**src/rtl/clk_en_gen_if.sv**
```systemverilog
// Divisor-write bus for clk_en_gen: the host writes a divisor, and the block replies with ack or err.
interface clk_en_gen_if #(
    parameter int CHANNELS = 2,
    parameter int DIV_W    = 16
);
    localparam int SEL_W = (CHANNELS > 1) ? $clog2(CHANNELS) : 1;

    logic             div_wr;
    logic [SEL_W-1:0] div_sel;
    logic [DIV_W-1:0] div_data;
    logic             div_ack;
    logic             div_err;

    modport master (
        output div_wr, div_sel, div_data,
        input  div_ack, div_err
    );

    modport slave (
        input  div_wr, div_sel, div_data,
        output div_ack, div_err
    );
endinterface

```
**src/rtl/clk_en_gen.sv**
```systemverilog
// Multi-channel clock-enable generator with glitch-free divisor updates.
// tick and clk_out are registered data signals in the clk_48M domain.
module clk_en_gen #(
    parameter int CHANNELS    = 2,
    parameter int DIV_W       = 16,
    parameter int DEFAULT_DIV = 48000
) (
    input  logic                clk_48M,
    input  logic                rst,
    input  logic [CHANNELS-1:0] en,
    input  logic                resync,
    clk_en_gen_if.slave         div_if,
    output logic [CHANNELS-1:0] tick,
    output logic [CHANNELS-1:0] clk_out
);
    localparam logic [DIV_W-1:0] DIV_RST = DIV_W'(DEFAULT_DIV);
    localparam logic [DIV_W-1:0] ONE     = DIV_W'(1);

    logic [CHANNELS-1:0][DIV_W-1:0] cnt_q, cnt_d;
    logic [CHANNELS-1:0][DIV_W-1:0] div_q, div_d;
    logic [CHANNELS-1:0][DIV_W-1:0] shadow_q, shadow_d;
    logic [CHANNELS-1:0]            run_q, run_d;
    logic [CHANNELS-1:0]            tick_q, tick_d;
    logic [CHANNELS-1:0]            clk_out_q, clk_out_d;
    logic                           ack_q, ack_d;
    logic                           err_q, err_d;
    logic                           wr_ok;
    logic                           wrap;

    always_comb begin
        wr_ok = div_if.div_wr && (div_if.div_data != '0) &&
                (32'(div_if.div_sel) < 32'(CHANNELS));
        ack_d = wr_ok;
        err_d = div_if.div_wr && !wr_ok;
        wrap  = 1'b0;
        for (int unsigned i = 0; i < CHANNELS; i++) begin
            shadow_d[i]  = shadow_q[i];
            cnt_d[i]     = cnt_q[i];
            div_d[i]     = div_q[i];
            run_d[i]     = run_q[i];
            tick_d[i]    = 1'b0;
            clk_out_d[i] = clk_out_q[i];
            if (wr_ok && (32'(div_if.div_sel) == i))
                shadow_d[i] = div_if.div_data;
            wrap = run_q[i] && (cnt_q[i] == div_q[i] - ONE);
            // Every reload reads shadow_d, so a write landing on the same
            // edge (wrap, resync, idle) takes effect immediately.
            if (resync) begin
                cnt_d[i]     = '0;
                clk_out_d[i] = 1'b0;
                div_d[i]     = shadow_d[i];
                run_d[i]     = en[i];
            end else if (!en[i]) begin
                cnt_d[i]     = '0;
                clk_out_d[i] = 1'b0;
                div_d[i]     = shadow_d[i];
                run_d[i]     = 1'b0;
            end else if (!run_q[i]) begin
                // First enabled edge holds cnt at 0 so the first tick lands N edges later.
                cnt_d[i]     = '0;
                clk_out_d[i] = 1'b0;
                div_d[i]     = shadow_d[i];
                run_d[i]     = 1'b1;
            end else if (wrap) begin
                cnt_d[i]     = '0;
                tick_d[i]    = 1'b1;
                clk_out_d[i] = ~clk_out_q[i];
                div_d[i]     = shadow_d[i];
            end else begin
                cnt_d[i]     = cnt_q[i] + ONE;
            end
        end
    end

    always_ff @(posedge clk_48M) begin
        if (rst) begin
            for (int unsigned i = 0; i < CHANNELS; i++) begin
                cnt_q[i]    <= '0;
                div_q[i]    <= DIV_RST;
                shadow_q[i] <= DIV_RST;
            end
            run_q     <= '0;
            tick_q    <= '0;
            clk_out_q <= '0;
            ack_q     <= 1'b0;
            err_q     <= 1'b0;
        end else begin
            cnt_q     <= cnt_d;
            div_q     <= div_d;
            shadow_q  <= shadow_d;
            run_q     <= run_d;
            tick_q    <= tick_d;
            clk_out_q <= clk_out_d;
            ack_q     <= ack_d;
            err_q     <= err_d;
        end
    end

    assign tick           = tick_q;
    assign clk_out        = clk_out_q;
    assign div_if.div_ack = ack_q;
    assign div_if.div_err = err_q;
endmodule

```
**src/flat_wrapper.sv**
```systemverilog
// flat-port wrapper written by rule: the top's interface ports become plain ports
module clk_en_gen_flat 
#(
    parameter int CHANNELS    = 2,
    parameter int DIV_W       = 16,
    parameter int DEFAULT_DIV = 48000
)
  (clk_48M, rst, en, resync, tick, clk_out, div_if_div_wr, div_if_div_sel, div_if_div_data, div_if_div_ack, div_if_div_err);
  clk_en_gen_if #(.CHANNELS(CHANNELS), .DIV_W(DIV_W)) div_if_i ();
  input  logic clk_48M;
  input  logic rst;
  input  logic [CHANNELS-1:0] en;
  input  logic resync;
  output logic [CHANNELS-1:0] tick;
  output logic [CHANNELS-1:0] clk_out;
  input wire logic [$bits(div_if_i.div_wr)-1:0] div_if_div_wr;
  input wire logic [$bits(div_if_i.div_sel)-1:0] div_if_div_sel;
  input wire logic [$bits(div_if_i.div_data)-1:0] div_if_div_data;
  output wire logic [$bits(div_if_i.div_ack)-1:0] div_if_div_ack;
  output wire logic [$bits(div_if_i.div_err)-1:0] div_if_div_err;
  assign div_if_i.div_wr = div_if_div_wr;
  assign div_if_i.div_sel = div_if_div_sel;
  assign div_if_i.div_data = div_if_div_data;
  assign div_if_div_ack = div_if_i.div_ack;
  assign div_if_div_err = div_if_i.div_err;
  clk_en_gen #(.CHANNELS(CHANNELS), .DIV_W(DIV_W), .DEFAULT_DIV(DEFAULT_DIV)) u_core (.clk_48M(clk_48M), .rst(rst), .en(en), .resync(resync), .div_if(div_if_i), .tick(tick), .clk_out(clk_out));
endmodule
```
**config.mk**
```make
export PLATFORM = ihp-sg13g2
export DESIGN_NAME = clk_en_gen_flat
export DESIGN_NICKNAME = d
export VERILOG_FILES = /design/src/rtl/clk_en_gen_if.sv /design/src/rtl/clk_en_gen.sv /design/src/flat_wrapper.sv
export SDC_FILE = /design/constraint.sdc
export NUM_CORES = 1
export LEC_CHECK = 0
export ABC_CLOCK_PERIOD_IN_PS = 1600
export BUFFER_PORTS_ARGS = -buffer_cell sg13g2_buf_2
export CAP_MARGIN = 15
export CORE_MARGIN = 20
export CORE_UTILIZATION = 55
export CTS_BUF_LIST = sg13g2_buf_16
export DETAILED_ROUTE_END_ITERATION = 10
export HOLD_SLACK_MARGIN = 0.03
export MAX_ROUTING_LAYER = Metal4
export PLACE_DENSITY = 0.86
export SETUP_SLACK_MARGIN = 0.5
export SLEW_MARGIN = 20
export SYNTH_ARGS = -nofsm -noshare
export SYNTH_HDL_FRONTEND = slang
export SYNTH_SLANG_ARGS = --single-unit
export TNS_END_PERCENT = 1
```
**constraint.sdc**
```tcl
create_clock -name clk_48M -period 1.6 [get_ports clk_48M]
set_input_delay 0 -clock clk_48M [delete_from_list [all_inputs] [get_ports clk_48M]]
set_output_delay 0 -clock clk_48M [all_outputs]
set_load 0.01 [all_outputs]
```
==> flow_metrics.tcl, run 1 <==
set metrics [dict create \
    ir_worst_vdd_mv 4.66 \
    ff2ff_setup_slack_ps -40 \
    synth_top_area_frac 0.486 \
    io-pin-count 29 \
    setup_violations 30 \
    violations "max-fanout violations, negative setup slack" \
    overflow 0 \
    r2r-start "u_core.div_q[17]$_SDFFE_PP0P_" \
    fillerInstances 750 \
    power.density_nw_per_um2 494 \
    wl_per_cell_um 25.0 \
    hold_viol_final 0 \
    dr.first_iter.drc_count 403 \
    synth.largest_area_cell "dfrbpq_1" \
    instances_no_fill 833 \
    dr_total_vias 5179 \
    worst_hold_path.num_cells 3 \
    path_max_fanout 5 \
    initial_utilization 0.575 \
    nWellTaps 0 \
    p_leak_nw 435 \
    worstSetupPathType "register to register" \
    status "finished, violations left" \
    portBuffers 28 \
    required_ps 1680 \
    path_clk_slew_ps 30 \
    drive_above_1_share 0.127 \
    place_area_um2 11400 \
    place_inst 770 \
    chipHeight_um 178 \
    grt_pass1_wl_um 32400 \
    fin_crit_sh 1.02 \
    r2r-end "u_core.tick[1]$_SDFF_PP0_" \
    grtUsageTotal 0.123 \
    ctsLongestPathBuffers 2 \
    stdcell_area_um2 12900 \
    fin_setup_tns_ps -478 \
    ys_seq_elements 104 \
    die_w_um 178 \
    synth_cell_types 34 \
    startpoint "u_core.div_q[17]$_SDFFE_PP0P_" \
    skew_ps 19.9 \
    diodes 0 \
    design.core.area_um2 18200 \
    cts_buffers 17 \
    critPathLaunchType "register" \
    regArea_um2 5100 \
    yosys_warnings 1 \
    drc 0 \
    worst_pin_slew_ps 285 \
    wl_um 20800 \
    antenna_found_initial 0 \
    drv_slew 0 \
    ff2ff_path_depth 15 \
    post-route-util 0.706 \
    grt_pass1_vias 5009 \
    syn_inst 628 \
    htreeDepth 4 \
    hpwl_um 13600 \
    setup_slack_ps -38.6 \
    dr.pass1.iters 4 \
    multi_input_comb_area_um2 4710 \
    cp-endpoint "u_core.tick[1]$_SDFF_PP0_" \
    cts_sinks 104 \
    cp.arrival_ps 1720 \
    vias_per_cell 6.22 \
    synth_area_leaders "dfrbpq_1 (49%), nor2_1 (5.9%), mux2_1 (4.7%)" \
    drv_fanout 1 \
    synth-seq-area-share 0.486 \
    pre_cts_slack_ps -20.3 \
    clk_latency_ps 220 \
    grt_max_degree 17 \
    syn_area_um2 10500 \
    fin_crit_ps 1640 \
    row_count 35 \
    crit_path_end_kind "register" \
    fmax_mhz 610 \
    area_delta_synth_final_pct 22.7 \
    dieArea_um2 31700 \
    ys.flop_type "dfrbpq_1" \
    slew_headroom 0.886 \
    antenna_left 0 \
    synthMostInstantiatedCell "dfrbpq_1" \
    worstHoldPathType "input port to register" \
    synth_commonest_cells "dfrbpq_1 (104), nor2_1 (85), a21oi_1 (38)" \
    max-cap-violations 0 \
    cts_root_buf "buf_16" \
    cts_tree "done" \
    gp_congestion 0.659 \
    synth_area_per_cell_um2 16.7 \
    grt_setup_unrepaired "yes" \
    final_nets 850 \
]
==> repair_timing <==
item	in CTS	in global routing
pin swaps	20	30
endpoints found under the hold margin	9	0
gates resized for setup	29	30
setup endpoints to repair	73	92
hold buffers	7	0
setup buffers	26	5
==> registers in the layout, indices dropped and copies added (netlist names) <==
name,flops
u_core.cnt_q,32
u_core.shadow_q,32
u_core.tick,2
u_core.div_if.div_ack,1
u_core.div_if.div_err,1
u_core.run_q,2
u_core.clk_out,2
u_core.div_q,32
==> worst max-delay path, stage by stage, from the launching register on <==
cell and delay [ps]:
dfrbpq_2 190, nor4_2 130, buf_2 130, buf_2 100, and3_1 130, o21ai_1 100
buf_1 90, buf_1 70, buf_1 70, buf_1 70, buf_1 70, buf_1 70
buf_1 70, nand2_1 40, nand4_1 90, nor2_1 90
==> cell families (layout without fill, tap and decap cells) <==
kind of cell / count (synthesis) / after routing / share of synthesized area
muxes: 27 / 27 / 0.0467
buffers and inverters: 83 / 185 / 0.0757
other: 1 / 104 / 0.000692
xor gates and xnor gates: 53 / 53 / 0.0734
and+or+nand+nor: 267 / 267 / 0.225
AOI/OAI and AO/OA: 93 / 93 / 0.0929
DFF: 104 / 104 / 0.486
==> worst min-delay path by stage <==
stage	to	startpoint
floorplan	u_core.div_if.div_err$_SDFF_PP0_	div_if_div_wr
global placement	u_core.div_if.div_err$_SDFF_PP0_	div_if_div_wr
detailed placement	u_core.div_if.div_err$_SDFF_PP0_	div_if_div_wr
CTS	u_core.shadow_q[27]$_SDFF_PP1_	div_if_div_data[11]
global route	u_core.shadow_q[18]$_SDFF_PP0_	div_if_div_data[2]
finish	u_core.shadow_q[27]$_SDFF_PP1_	div_if_div_data[11]
==> stage by stage <==
stage,total power [mW],hold slack (ps)
global route,6.50,51.1
global placement,3.96,166
detailed placement,3.98,167
floorplan,3.89,87.6
finish,6.36,55.6
CTS,6.34,32.5
==> power by group <==
group	switching, mW	internal, mW
clock network	0.765	1.55
logic	0.244	0.202
registers	0.0419	3.55
total	1.05	5.30
==> area by class of cell <==
class,count,area share
clock buffers,17,0.0600
clock inverters,8,0.00339
inverters,33,0.0140
multi-input cells,440,0.366
flip-flops and latches,104,0.397
tie cells,104,0.0587
repair buffers,127,0.101
==> placed cells by master (no fill, tap or decap), types with 9 or more instances in the layout <==
cell type / n
tiehi: 104
nand2b_1: 23
a22oi_1: 24
nor3_1: 28
xor2_1: 26
mux2_1: 27
nor2b_1: 20
o21ai_1: 9
inv_1: 41
nor2_1: 77
a21o_1: 17
a21oi_1: 38
xnor2_1: 27
nand3_1: 16
buf_16: 17
buf_8: 12
dfrbpq_1: 99
and2_1: 11
buf_2: 42
buf_1: 61
nand2_1: 32
==> layer usage <==
| metal | vias to the layer above | global-route usage | wire, µm |
|---|---|---|---|
| Metal5 | - | - | 0 |
| Metal4 | 0 | 0.00432 | 1800 |
| Metal3 | 301 | 0.123 | 8230 |
| Metal2 | 2390 | 0.241 | 10800 |
| Metal1 | 2488 | - | - |
Note: power is estimated with default switching activity, not from simulation.
==> run 2: changes to the inputs <==
--- a/config.mk
+++ b/config.mk
@@ -15,7 +15,7 @@
 export HOLD_SLACK_MARGIN = 0.03
 export MAX_ROUTING_LAYER = Metal4
 export PLACE_DENSITY = 0.86
-export SETUP_SLACK_MARGIN = 0.5
+export SETUP_SLACK_MARGIN = 0.1
 export SLEW_MARGIN = 20
 export SYNTH_ARGS = -nofsm -noshare
 export SYNTH_HDL_FRONTEND = slang
==> run 2 against run 1 <==
  * The run still ends with max-fanout violations, negative setup slack unresolved
  * Global-route usage hardly changed
  * Clock skew hardly changed
  * Hold slack worse by 3.1 ps
  * Power is 0.23% lower
  * Via count is 1.0% lower
  * First-iteration DRC count is 2.7% lower
  * Critical endpoint is now u_core.div_q[28]$_SDFFE_PP1P_
  * Largest power group unchanged
  * Highest routed layer unchanged
==> flow_metrics.tcl, run 2 (synthesis gave the netlist of run 1 again) <==
set metrics [dict create \
    status "finished, violations left" \
    violations "max-fanout violations, negative setup slack" \
    initial_utilization 0.575 \
    worstSetupPathType "register to register" \
    wl_per_cell_um 24.6 \
    fin_crit_sh 1.02 \
    top_regs "u_core.cnt_q: 32 flops, u_core.div_q: 32 flops, u_core.shadow_q: 32 flops" \
    path_clk_slew_ps 30 \
    area_delta_synth_final_pct 21.9 \
    diodes 0 \
    fmax_mhz 612 \
    io-pin-count 29 \
    antenna_left 0 \
    worstHoldPathType "input port to register" \
    die_w_um 178 \
    required_ps 1700 \
    critPathLaunchType "register" \
    worst_pin_slew_ps 273 \
    grt_pass1_vias 4991 \
    final_nets 848 \
    wl_um 20400 \
    row_count 35 \
    ctsLongestPathBuffers 2 \
    dr_total_vias 5127 \
    drc 0 \
    antenna_found_initial 0 \
    nWellTaps 0 \
    skew_ps 19.5 \
    grt_max_degree 17 \
    grtUsageTotal 0.123 \
    cts_sinks 104 \
    dr.pass1.iters 4 \
    drv_fanout 1 \
    clk_latency_ps 220 \
    crit_path_end_kind "register" \
    slew_headroom 0.891 \
    final_cell_mix "tiehi (104), dfrbpq_1 (100), nor2_1 (78)" \
    cp.arrival_ps 1730 \
    cts_buffers 17 \
    portBuffers 28 \
    setup_violations 32 \
    htreeDepth 4 \
    cts_root_buf "buf_16" \
    drive_above_1_share 0.120 \
    gp_congestion 0.659 \
    grt_setup_unrepaired "yes" \
    hold_viol_final 0 \
    pre_cts_slack_ps -20.3 \
    hpwl_um 13600 \
    grt_pass1_wl_um 32400 \
    wl_metal3_um 8150 \
    wl_metal2_um 10700 \
    layout_commonest_cell "tiehi" \
    power.density_nw_per_um2 496 \
    design.core.area_um2 18200 \
    ir_worst_vdd_mv 8.46 \
    dr.first_iter.drc_count 392 \
    chipHeight_um 178 \
    path_max_fanout 6 \
    regArea_um2 5100 \
    max-cap-violations 0 \
    highest_layer "Metal4" \
    cts_tree "done" \
    fillerInstances 746 \
    multi_input_comb_area_um2 4700 \
    setup_slack_ps -34.1 \
    timing.hold.ws_ps 52.5 \
    dieArea_um2 31700 \
    fin_crit_ps 1630 \
    vias_per_cell 6.17 \
    p_leak_nw 439 \
    metal4_length_um 1520 \
    drv_slew 0 \
    overflow 0 \
]
run 2: routing by layer:
metal	up-vias	track usage
Metal1	2484	-
Metal4	0	0.00432
Metal5	-	-
Metal3	287	0.123
Metal2	2356	0.241
run 2: repair_timing:
item	4_1_cts	5_1_grt
hold endpoints to repair	9	0
pin swaps	20	21
hold buffers	7	0
resized for setup	27	20
endpoints found under the setup margin	66	68
setup buffers	25	4
run 2: report_power, final:
| group | switching, mW | internal (mW) | total, mW |
|---|---|---|---|
| logic | 0.241 | 0.195 | 0.436 |
| clock network | 0.762 | 1.55 | 2.31 |
| registers | 0.0419 | 3.55 | 3.60 |
run 2: final cells by class:
class                      instances  area share
clock inverter                     8     0.00341
clock buffer                      17      0.0604
multi-input combinational        440       0.368
sequential                       104       0.399
timing repair buffer             125      0.0957
inverter                          33      0.0141
tie                              104      0.0591
run 2: stage by stage:
step                      setup TNS, ps  std cells  instance area, µm²  total power, mW   util
after detailed placement           -136        770               11400             3.98  0.625
after global routing              -6490        831               12800             6.49  0.701
after floorplan                    -251        731               11200             3.89      -
after CTS                             0        827               12700             6.34  0.694
final                              -409        831               12800             6.34  0.701
after global placement                0        770               11400             3.96  0.625
run 2: path summary, 6_finish.rpt:
path / from / end / slack (ps) / cells past startpoint
setup / recovery: u_core.div_q[17]$_SDFFE_PP0P_ / u_core.div_q[28]$_SDFFE_PP1P_ / -30 / 10
hold / removal: div_if_div_data[11] / u_core.shadow_q[27]$_SDFF_PP1_ / 50 / 3
setup reg to reg: u_core.div_q[17]$_SDFFE_PP0P_ / u_core.div_q[28]$_SDFFE_PP1P_ / -30 / 10
hold reg to reg: u_core.cnt_q[31]$_SDFF_PP0_ / u_core.cnt_q[31]$_SDFF_PP0_ / 340 / 2
run 2: worst max-delay path, cell delays in order (launching register included):
cell and delay (ps):
dfrbpq_2 190, nor4_2 130, buf_2 130, buf_2 100
and3_1 120, o21ai_1 100, a22oi_1 110, and4_1 220
a21o_2 200, buf_8 110, a21o_1 100
==> run 3: changes to the inputs <==
--- a/config.mk
+++ b/config.mk
@@ -14,7 +14,7 @@
 export DETAILED_ROUTE_END_ITERATION = 10
 export HOLD_SLACK_MARGIN = 0.03
 export MAX_ROUTING_LAYER = Metal4
-export PLACE_DENSITY = 0.86
+export PLACE_DENSITY = 0.84
 export SETUP_SLACK_MARGIN = 0.1
 export SLEW_MARGIN = 20
 export SYNTH_ARGS = -nofsm -noshare
==> run 3 against run 2 <==
  * The run still ends with max-fanout violations, negative setup slack unresolved
  * Non-clock buffer count rose by 9
  * Via count shrank 2.1%
  * Final cell count up 1.1%
  * Power rose by 0.28%
  * First-iteration DRC count fell by 8.9%
  * Sequential cell count stayed put
  * Utilization grew 0.43 points
  * Worst setup slack worse by 50 ps
  * Wire length shrank 2.9%
  * Combinational power increased by 3%
  * Clock skew fell by 16 ps
  * Sequential share of layout area down 0.23 points
  * Critical path type unchanged
==> flow_metrics.tcl, run 3 (synthesis gave the netlist of run 1 again) <==
set metrics [dict create \
    slew_headroom 0.894 \
    cp.arrival_ps 1770 \
    wl_um 19800 \
    cts_root_buf "buf_16" \
    fin_crit_sh 1.05 \
    grt_setup_unrepaired "yes" \
    fin_total_pwr_mw 6.36 \
    fin_crit_ps 1680 \
    fin_setup_tns_ps -2840 \
    r2r-end "u_core.cnt_q[11]$_SDFF_PP0_" \
    ctsLongestPathBuffers 2 \
    whs_endpoint "u_core.shadow_q[31]$_SDFF_PP1_" \
    hpwl_um 13800 \
    overflow 0 \
    r2r-start "u_core.div_q[5]$_SDFFE_PP0P_" \
    worstHoldPathType "input port to register" \
    cp_cell_sequence "nor4_2 > nand3_1 > buf_2 > buf_1 > o21ai_1 > a21oi_1 > and4_1 > a21o_2 > buf_8 > buf_8 > nor2_1" \
    dr.pass1.iters 4 \
    antenna_found_initial 0 \
    worst_pin_slew_ps 267 \
    ff2ff_setup_slack_ps -80 \
    nWellTaps 0 \
    vias_per_cell 5.98 \
    grtUsagemetal2 0.222 \
    drv_slew 0 \
    critPathBufInv 4 \
    violations "max-fanout violations, negative setup slack" \
    fmax_mhz 594 \
    ir_worst_vdd_mv 5.82 \
    row_count 35 \
    crit_path_frequent_cell "buf_8" \
    grt.busiest_layer "Metal2" \
    cts_tree "done" \
    pre_cts_slack_ps -99.4 \
    htreeDepth 4 \
    hold_viol_final 0 \
    design.core.area_um2 18200 \
    power.density_nw_per_um2 495 \
    grtUsageTotal 0.117 \
    required_ps 1690 \
    drv_fanout 1 \
    grt_pass1_vias 4962 \
    place_inst 767 \
    crit_path_end_kind "register" \
    chipHeight_um 178 \
    dr_total_vias 5019 \
    diodes 0 \
    die_w_um 178 \
    clk_latency_ps 220 \
    setup_violations 64 \
    grt_max_degree 17 \
    path_max_fanout 7 \
    initial_utilization 0.575 \
    path_clk_slew_ps 30 \
    antenna_left 0 \
    dr.first_iter.drc_count 357 \
    use_metal4 0.00446 \
    grt_pass1_wl_um 31300 \
    worstSetupPathType "register to register" \
    dieArea_um2 31700 \
    cts_buffers 17 \
    final_cell_mix "tiehi (104), dfrbpq_1 (99), nor2_1 (84)" \
    gp_congestion 0.638 \
    min_from "div_if_div_data[15]" \
    max-cap-violations 0 \
    cts_sinks 104 \
    skew_ps 3.25 \
    setup_slack_ps -84.0 \
    drc 0 \
    wl_per_cell_um 23.6 \
    final_nets 857 \
    cp_top_family "simple AND/OR/NAND/NOR gates" \
    grt_use_metal3 0.123 \
    timing.hold.ws_ps 42.3 \
    p_leak_nw 430 \
    area_delta_synth_final_pct 22.6 \
    cp_slowest_cell "dfrbpq_1" \
    critical-path-max-stage-delay_ps 210 \
    startpoint "u_core.div_q[5]$_SDFFE_PP0P_" \
    drive_above_1_share 0.110 \
    layout_commonest_cell "tiehi" \
    worst_hold_path.num_cells 3 \
    io-pin-count 29 \
    critPathLaunchType "register" \
    top_regs "u_core.cnt_q: 32 flops, u_core.div_q: 32 flops, u_core.shadow_q: 32 flops" \
    status "finished, violations left" \
    instances_no_fill 840 \
    ff2ff_path_depth 11 \
    portBuffers 28 \
]
## run 3: cell types whose count changed in the layout (fill, tap and decap cells not counted), sizes merged
cell,change
dlygate4sd3,+5
buf,+4
## run 3: metrics by stage
stage | utilization | instance area, µm²
5_1_grt | 0.705 | 12900
6_report | 0.705 | 12900
2_1_floorplan | - | 11200
3_3_place_gp | 0.626 | 11400
4_1_cts | 0.701 | 12800
3_5_place_dp | 0.626 | 11400
## run 3: area by class of cell
class	instances	area, µm²
Multi-Input combinational cell	440	4660
Fill cell	777	5370
Timing Repair Buffer	134	1340
Inverter	33	180
Clock inverter	8	43.5
Tie cell	104	755
Sequential cell	104	5100
Clock buffer	17	771
## run 3: power by group
part	internal (mW)	switching, mW
clock	1.55	0.767
sequential	3.55	0.0411
combinational	0.206	0.242
## run 3: what timing repair did
item | CTS | global route
hold buffers | 12 | 0
pin swaps | 15 | 7
endpoints found under the hold margin | 10 | 0
setup endpoints to repair | 67 | 68
gates resized for setup | 29 | 6
setup buffers | 29 | 7
## run 3: worst max-delay path by stage
stage | end | slack [ps] | depth (start not counted)
2_1_floorplan | u_core.div_q[24]$_SDFFE_PP1P_ | -30 | 12
3_3_place_gp | u_core.div_q[12]$_SDFFE_PP1P_ | 2 | 8
3_5_place_dp | u_core.div_q[8]$_SDFFE_PP1P_ | -100 | 8
4_1_cts | u_core.div_q[29]$_SDFFE_PP1P_ | 20 | 9
5_1_grt | u_core.cnt_q[11]$_SDFF_PP0_ | -180 | 11
6_report | u_core.cnt_q[11]$_SDFF_PP0_ | -80 | 11
## run 3: tightest hold or removal path: stages
cell	delay (ps)
buf_2	60
nor3_1	40
a21oi_1	70
## run 3: per-layer routing
metal	wire length, µm	part of all wire
Metal2	10500	0.53
Metal3	7880	0.40
Metal4	1460	0.074
Metal5	0	0
